`config.mk`:
```
export PLATFORM = ihp-sg13g2
export DESIGN_NAME = rice_reader
export DESIGN_NICKNAME = d
export VERILOG_FILES = /design/src/rtl/rice_reader_pkg.sv /design/src/rtl/rice_clz32.sv /design/src/rtl/rice_reader.sv
export SDC_FILE = /design/constraint.sdc
export NUM_CORES = 1
export LEC_CHECK = 0
export ABC_AREA = 1
export BUFFER_PORTS_ARGS = -buffer_cell sg13g2_buf_2
export CAP_MARGIN = 15
export CORE_MARGIN = 25
export CORE_UTILIZATION = 40
export DETAILED_ROUTE_END_ITERATION = 8
export GPL_ROUTABILITY_DRIVEN = 0
export GPL_TIMING_DRIVEN = 0
export PLACE_DENSITY = 0.72
export SKIP_CTS_REPAIR_TIMING = 1
export SLEW_MARGIN = 20
export SYNTH_ARGS = -nofsm -noshare
export SYNTH_HDL_FRONTEND = slang
export SYNTH_HIERARCHICAL = 1
export SYNTH_SLANG_ARGS = --single-unit
```
`constraint.sdc`:
```
create_clock -name iClock -period 3.45 [get_ports iClock]
set_input_delay 0.1725 -clock iClock [delete_from_list [all_inputs] [get_ports iClock]]
set_output_delay 0.1725 -clock iClock [all_outputs]
set_load 0.005 [all_outputs]
```
`src/rtl/rice_reader_pkg.sv`:
```
// Shared types and helpers for the Rice bitstream reader.
// Fold/unfold map signed residuals to unsigned codes and back.
package rice_reader_pkg;

  localparam int RICE_PARAM_W = 4;
  localparam int WORD_W       = 16;

  typedef enum logic [2:0] {
    S_IDLE,
    S_PARAM,
    S_ALIGN,
    S_UNARY,
    S_BIN,
    S_OUT
  } state_t;

  function automatic logic [WORD_W-1:0] rice_fold(
    input logic [WORD_W-1:0] r
  );
    return {r[WORD_W-2:0], 1'b0} ^ {WORD_W{r[WORD_W-1]}};
  endfunction

  function automatic logic [WORD_W-1:0] rice_unfold(
    input logic [WORD_W-1:0] u
  );
    return (u >> 1) ^ {WORD_W{u[0]}};
  endfunction

endpackage

```
`src/rtl/rice_clz32.sv`:
```
// Leading-zero count over the valid (top 'fill') bits of a
// left-justified 32-bit word; all_zero when no '1' is valid.
module rice_clz32
  import rice_reader_pkg::*;
(
  input  logic [31:0] word,
  input  logic [5:0]  fill,
  output logic [5:0]  count,
  output logic        all_zero
);

  logic found;

  always_comb begin
    count = '0;
    found = 1'b0;
    for (int i = 0; i < 32; i++) begin
      if (!found && (6'(i) < fill) && word[31-i]) begin
        count = 6'(i);
        found = 1'b1;
      end
    end
    all_zero = !found;
  end

endmodule

```
`src/rtl/rice_reader.sv`:
```
// Rice code reader: fetches MSB-first 16-bit words from RAM and
// decodes q zeros, stop '1', k remainder bits per code.
module rice_reader
  import rice_reader_pkg::*;
#(
  parameter int ADDR_W = 16,
  parameter int QUOT_W = 16
) (
  input  logic                    iClock,
  input  logic                    iReset,
  input  logic                    iEnable,
  input  logic                    iStart,
  input  logic [ADDR_W-1:0]       iStartAddress,
  input  logic                    iLoadParam,
  input  logic                    iAlign,
  output logic                    oRamReadEnable,
  output logic [ADDR_W-1:0]       oRamAddress,
  input  logic [WORD_W-1:0]       iRamData,
  output logic [RICE_PARAM_W-1:0] oParam,
  output logic                    oValid,
  input  logic                    iReady,
  output logic [QUOT_W-1:0]       oQuotient,
  output logic [WORD_W-1:0]       oRemainder,
  output logic [WORD_W-1:0]       oFolded,
  output logic [WORD_W-1:0]       oResidual,
  output logic                    oBusy,
  output logic                    oError
);

  localparam int QS_W = QUOT_W + 7;

  state_t                  state;
  state_t                  state_nx;
  logic [31:0]             bits;
  logic [31:0]             bits_sh;
  logic [31:0]             bits_nx;
  logic [5:0]              fill;
  logic [5:0]              fill_sh;
  logic [5:0]              fill_nx;
  logic                    pending;
  logic                    rd;
  logic [ADDR_W-1:0]       addr;
  logic [QUOT_W-1:0]       q;
  logic [QUOT_W-1:0]       q_sat;
  logic [QS_W-1:0]         q_sum;
  logic                    q_ovf;
  logic [RICE_PARAM_W-1:0] k;
  logic [5:0]              n;
  logic [5:0]              q_add;
  logic [5:0]              lz;
  logic                    all_zero;
  logic                    q_step;
  logic                    q_clr;
  logic                    k_load;
  logic                    emit;
  logic [WORD_W-1:0]       rem;
  logic [WORD_W-1:0]       folded;

  rice_clz32 u_clz (
    .word     (bits),
    .fill     (fill),
    .count    (lz),
    .all_zero (all_zero)
  );

  assign rd = iEnable && !iStart && !iReset &&
              ((7'(fill) + (pending ? 7'd16 : 7'd0)) <= 7'd16);

  assign oRamReadEnable = rd;
  assign oRamAddress    = addr;
  assign oParam         = k;
  assign oBusy          = (state != S_IDLE);

  assign rem    = bits[31:16] >> (5'd16 - {1'b0, k});
  assign folded = (WORD_W'(q) << k) | rem;

  assign q_sum = QS_W'(q) + QS_W'(q_add);
  assign q_ovf = |q_sum[QS_W-1:QUOT_W];
  assign q_sat = q_ovf ? '1 : q_sum[QUOT_W-1:0];

  always_comb begin
    state_nx = state;
    n        = '0;
    q_add    = '0;
    q_step   = 1'b0;
    q_clr    = 1'b0;
    k_load   = 1'b0;
    emit     = 1'b0;
    unique case (state)
      S_IDLE: begin
        if (iLoadParam)     state_nx = S_PARAM;
        else if (iAlign)    state_nx = S_ALIGN;
        else if (fill != 0) state_nx = S_UNARY;
      end
      S_PARAM: begin
        if (fill >= 6'd4) begin
          k_load   = 1'b1;
          n        = 6'd4;
          state_nx = S_IDLE;
        end
      end
      S_ALIGN: begin
        n        = {2'b00, fill[3:0]};
        state_nx = S_IDLE;
      end
      S_UNARY: begin
        q_step = 1'b1;
        if (all_zero) begin
          q_add = fill;
          n     = fill;
        end else begin
          q_add    = lz;
          n        = lz + 6'd1;
          state_nx = S_BIN;
        end
      end
      S_BIN: begin
        if (fill >= {2'b00, k}) begin
          n        = {2'b00, k};
          emit     = 1'b1;
          state_nx = S_OUT;
        end
      end
      S_OUT: begin
        if (iReady) begin
          q_clr    = 1'b1;
          state_nx = S_IDLE;
        end
      end
      default: state_nx = S_IDLE;
    endcase
  end

  // consume first, then append the returning word below what is left
  always_comb begin
    bits_sh = bits;
    fill_sh = fill;
    if (iEnable) begin
      bits_sh = bits << n;
      fill_sh = fill - n;
    end
    bits_nx = bits_sh;
    fill_nx = fill_sh;
    if (pending) begin
      bits_nx = bits_sh | ({iRamData, 16'h0000} >> fill_sh);
      fill_nx = fill_sh + 6'd16;
    end
  end

  always_ff @(posedge iClock or posedge iReset) begin
    if (iReset)       state <= S_IDLE;
    else if (iStart)  state <= S_IDLE;
    else if (iEnable) state <= state_nx;
  end

  always_ff @(posedge iClock or posedge iReset) begin
    if (iReset) begin
      bits       <= '0;
      fill       <= '0;
      pending    <= 1'b0;
      addr       <= '0;
      q          <= '0;
      k          <= '0;
      oValid     <= 1'b0;
      oError     <= 1'b0;
      oQuotient  <= '0;
      oRemainder <= '0;
      oFolded    <= '0;
      oResidual  <= '0;
    end else if (iStart) begin
      bits    <= '0;
      fill    <= '0;
      pending <= 1'b0;
      addr    <= iStartAddress;
      q       <= '0;
      oValid  <= 1'b0;
      oError  <= 1'b0;
    end else begin
      bits    <= bits_nx;
      fill    <= fill_nx;
      pending <= rd;
      if (rd) addr <= addr + ADDR_W'(1);
      if (iEnable) begin
        if (k_load) k <= bits[31:28];
        if (q_clr) begin
          q      <= '0;
          oValid <= 1'b0;
        end else if (q_step) begin
          q <= q_sat;
          if (q_ovf) oError <= 1'b1;
        end
        if (emit) begin
          oValid     <= 1'b1;
          oQuotient  <= q;
          oRemainder <= rem;
          oFolded    <= folded;
          oResidual  <= rice_unfold(folded);
        end
      end
    end
  end

endmodule
```
==> flow_summary.ini, run 1 <==
[logic_synthesis]
netlist_instances = 1839
yosysTopAreaCell = dfrbpq_1
seq_area_frac_synth_pct = 32.3
synthTopCellsByArea = dfrbpq_1 32%, nand2_1 13%, o21ai_1 10%
syn_nets = 1878
synth_cell_types = 35
synth-main-ff-cell = dfrbpq_1
synth_warnings = 4
syn_area_mm2 = 0.0215
yosysTopAreaCellShare_pct = 32.3
ys_ff_latch = 142
yosysMostFrequentCell = nand2_1
yosys-top-cells-count = 377 x nand2_1, 243 x o21ai_1, 186 x inv_1
avgSynthCellArea_um2 = 11.7

[grt]
use_metal3_pct = 15.3
grt_usage_pct = 9.55
grt_pass1_vias = 13343
antenna_found_initial = 0
busiest_layer = Metal2
grt_max_degree = 17
use_metal4_pct = 1.01
grt_pass1_wl_um = 90200
gr-total-overflow = 0
metal2_usage_pct = 22.7

[timing]
rsz0062_at_grt = yes
fmax_ghz = 0.231
period_minus_slack_ps = 4320
slew_violations = 0
post-route-period-util_pct = 125
setup-violations-final = 54
skew_ps = 10.0
timing.setup.tns_ps = -37570
drv_fanout = 1
timing.hold.ws_ps = 16.6
fin_ws_ps = -871
worst_pin_slew_ps = 408
finalHoldViolCount = 0
slew_headroom_pct = 83.7

[cells_and_area]
nets = 2348
area.growth.synth_to_final_pct = 35.2
layout-drive-gt1-share_pct = 20.9
antenna_cells = 0

[floorplanning]
core_area_mm2 = 0.0525
initial_core_util_pct = 41.0
ioPinCount = 127
die_w_um = 282
design.die.area_mm2 = 0.0795
dieHeight_um = 282
num_rows = 60
nWellTaps = 0

[cts]
cts-htree-levels = 5
clockBufferDepth = 3
clkSinkCount = 142
cts_buffers = 49
cts.clk_slew.worst_paths_ps = 30
cts_tree = built
clock_latency_ps = 370
cts_root_buffer = buf_8

[placed_design]
place_ws_ps = -1600
portBuffers = 124
dp_hpwl_um = 49400

[drt]
drt-wirelength-per-cell_um = 28.9
vias = 15352
viasPerCell = 6.61
drc_errors = 0
drt_wl_total_um = 67000
firstDrtPassIters = 5
drt_iter0_drc = 1474
ant_nets = 0

[worst_setup_path]
crit_slowest_cell = dfrbpq_2
required_ps = 3690
path_class = reg2reg
cp.arrival_ps = 4560
crit_path_max_fanout = 8
crit_path_frequent_cell = nand2_2
cp-start-kind = flop
cpPeakStageDelay_ps = 220
end_kind = flop

[power]
powerDensity_mw_per_mm2 = 499
peakVddDrop_uv = 19100
total_power_mw = 14.5
leakagePower_nw = 1700

[run_status]
violations = fanout limit, setup timing
outcome = finished with violations

[min_path]
hold_path.class = in2reg

[run]
drv_cap = 0
[flip-flops by register name (all words and copies together), names as in the netlist]
register / cells
oFolded: 16
oRamAddress: 16
oQuotient: 16
oError: 1
oParam: 4
oRemainder: 15
oValid: 1
bits: 32
oResidual: 15
fill: 6
pending: 1
q: 16
state: 3
[per-layer routing]
layer   routed length (µm)  part of all wire, %
Metal3               28100                   42
Metal2               31400                   47
Metal4                7210                   11
Metal5                 324                 0.48
[path summary, 6_finish.rpt]
path | start | endpoint | depth (start not counted) | slack, ps
min reg2reg | oQuotient[12] | oQuotient[12] | 2 | 280
max reg2reg | fill[4] | bits[12] | 41 | -870
max in group asynchronous | iReset | oResidual[7] | 7 | 2250
max | fill[4] | bits[12] | 41 | -870
min | iStartAddress[15] | oRamAddress[15] | 3 | 20
min in group asynchronous | iReset | state[1] | 4 | 350
[logic make-up (layout without fill, tap and decap cells)]
family	count (synthesis)	in the layout	share of synthesized area, %
mux	22	22	1.86
compound gates	463	463	20.7
xor+xnor	25	25	1.69
buf+inv	311	793	9.91
simple gates	874	874	33.4
other cells	2	2	0.0675
flops	142	142	32.3
[layout by cell type, fill, tap and decap left out, types with 73 or more instances in the layout]
cell / instances
nand2_1: 325
buf_1: 289
o21ai_1: 243
inv_1: 187
buf_2: 151
nor2_1: 144
dfrbpq_1: 136
a21oi_1: 119
nand3_1: 106
buf_8: 73
[through the flow]
step / instance area [µm²] / utilization [%] / std cells
floorplan: 21500 / - / 1839
global placement: 22600 / 43.2 / 1963
detailed placement: 23600 / 45.0 / 2094
CTS: 25200 / 48.0 / 2157
global route: 29100 / 55.4 / 2321
finish: 29100 / 55.4 / 2321
[worst max-delay path, delay by kind of cell (launching register included)]
kind	cells	cell delay (ps)
flip-flops	1	220
AO/OA/AOI/OAI	3	300
AND/OR/NAND/NOR	26	2660
buffers and inverters	12	970
[power by group]
group	internal, mW	switching [mW]
Clock	1.39	0.656
Sequential	2.80	0.264
Combinational	4.39	5.01
Total	8.58	5.93
[final cells by class]
class	count	area (µm²)
Fill cell	2868	23400
Timing Repair Buffer	422	4790
Multi-Input combinational cell	1384	13000
Clock inverter	14	76.2
Buffer	115	1630
Tie cell	2	14.5
Clock buffer	49	1500
Inverter	193	1140
Sequential cell	142	6970
No activity file was read; power rests on OpenSTA's default activity.
==> run 2: changes to the inputs <==
CAP_MARGIN = not set   (was 15)
CTS_BUF_LIST = sg13g2_buf_8   (was not set)
SLEW_MARGIN = 30   (was 20)
==> flow_summary.ini, run 2 (synthesized netlist as in run 1, its figures left out) <==
[timing]
drv_fanout = 1
period_minus_slack_ps = 4230
worst_pin_slew_ps = 374
timing.setup.tns_ps = -35940
post-route-period-util_pct = 123
timing.hold.ws_ps = 43.6
slew_headroom_pct = 85.1
finalHoldViolCount = 0
skew_ps = 17.2
slew_violations = 0
rsz0062_at_grt = yes
fmax_ghz = 0.237
setup-violations-final = 54
fin_ws_ps = -777

[worst_setup_path]
path_class = reg2reg
r2r-end = bits[12]
reg2reg_from = fill[5]
rrSetupSlack_ps = -780
crit_slowest_cell = dfrbpq_2
cp.arrival_ps = 4410
crit_path_frequent_cell = nand2_2
required_ps = 3630
cp-start-kind = flop
crit_path_max_fanout = 8
crit_path_start = fill[5]
endpoint = bits[12]
cpPeakStageDelay_ps = 220
ff2ff_path_depth = 41
end_kind = flop

[floorplanning]
design.die.area_mm2 = 0.0795
ioPinCount = 127
num_rows = 60
die_w_um = 282
initial_core_util_pct = 41.0
core_area_mm2 = 0.0525
nWellTaps = 0
dieHeight_um = 282

[power]
peakVddDrop_uv = 14100
powerDensity_mw_per_mm2 = 486
leakagePower_nw = 1730
total_power_mw = 13.6

[placed_design]
portBuffers = 124
dp_hpwl_um = 49400
placed_cell_area_mm2 = 0.0236

[grt]
use_metal3_pct = 15.3
grt_max_degree = 17
use_metal4_pct = 1.07
busiest_layer = Metal2
grt_pass1_wl_um = 90000
metal2_usage_pct = 22.5
antenna_found_initial = 0
grt_usage_pct = 9.51
grt_pass1_vias = 13329
gr-total-overflow = 0

[cells_and_area]
final_common_cell = nand2_1
design_area_mm2 = 0.0280
n_fill_cell = 2991
layout-drive-gt1-share_pct = 19.8
layout_common_cells = 333 x nand2_1, 286 x buf_1, 243 x o21ai_1
nets = 2330
area.growth.synth_to_final_pct = 30.3
antenna_cells = 0
largest_register = bits
largest_register_ffs = 32

[cts]
cts.clk_slew.worst_paths_ps = 30
clock_latency_ps = 320
cts_tree = built
cts-htree-levels = 5
clockBufferDepth = 3
clkSinkCount = 142
cts_root_buffer = buf_8
cts_buffers = 49

[drt]
drt_iter0_drc = 1420
drt-wirelength-per-cell_um = 28.2
ant_nets = 0
viasPerCell = 6.59
drt_wl_total_um = 64800
firstDrtPassIters = 5
vias = 15174
drc_errors = 0

[min_path]
hold_path.class = in2reg

[run]
drv_cap = 0

[run_status]
outcome = finished with violations
violations = fanout limit, setup timing
## run 2: layout make-up
class / count / area [µm²] / share of cell area, %
Buffer: 116 / 1530 / 5.47
Clock buffer: 49 / 1160 / 4.12
Clock inverter: 14 / 76.2 / 0.272
Inverter: 193 / 1130 / 4.02
Multi-Input combinational cell: 1384 / 12900 / 45.9
Sequential cell: 142 / 6970 / 24.8
Tie cell: 2 / 14.5 / 0.0518
Timing Repair Buffer: 403 / 4290 / 15.3
## run 2: worst min-delay path by stage
stage | from | end | slack (ps) | cells after the start
floorplan | oFolded[2] | oFolded[2] | 270 | 2
global placement | oFolded[2] | oFolded[2] | 270 | 2
detailed placement | oQuotient[1] | oQuotient[1] | 280 | 2
CTS | iStartAddress[0] | oRamAddress[0] | 20 | 3
global route | iStartAddress[0] | oRamAddress[0] | 30 | 3
finish | iStartAddress[0] | oRamAddress[0] | 40 | 3
## run 2: worst max-delay path: cells and delay by family (launching register included)
family / cells / cell delay, ps
AOI/OAI and AO/OA: 4 / 480
and+or+nand+nor: 28 / 2670
buffers and inverters: 9 / 710
DFF: 1 / 220
## run 2: layer usage
metal	wire, µm	vias up	part of all wire (%)
Metal1	-	7150	-
Metal3	27800	944	43
Metal5	210	-	0.32
Metal2	30400	7042	47
Metal4	6390	38	9.9
## run 2: metrics by stage
stage	util [%]	std cells	setup slack (ps)
floorplan	-	1839	-2.02
global route	53.4	2303	-1040
finish	53.4	2303	-777
CTS	47.3	2157	-1630
detailed placement	45.0	2094	-1600
global placement	43.2	1963	-984
## run 2: report_power, final
| part | internal (mW) | switching [mW] |
|---|---|---|
| Sequential | 2.80 | 0.265 |
| Combinational | 4.09 | 4.83 |
| Clock | 1.05 | 0.597 |
| Total | 7.94 | 5.69 |
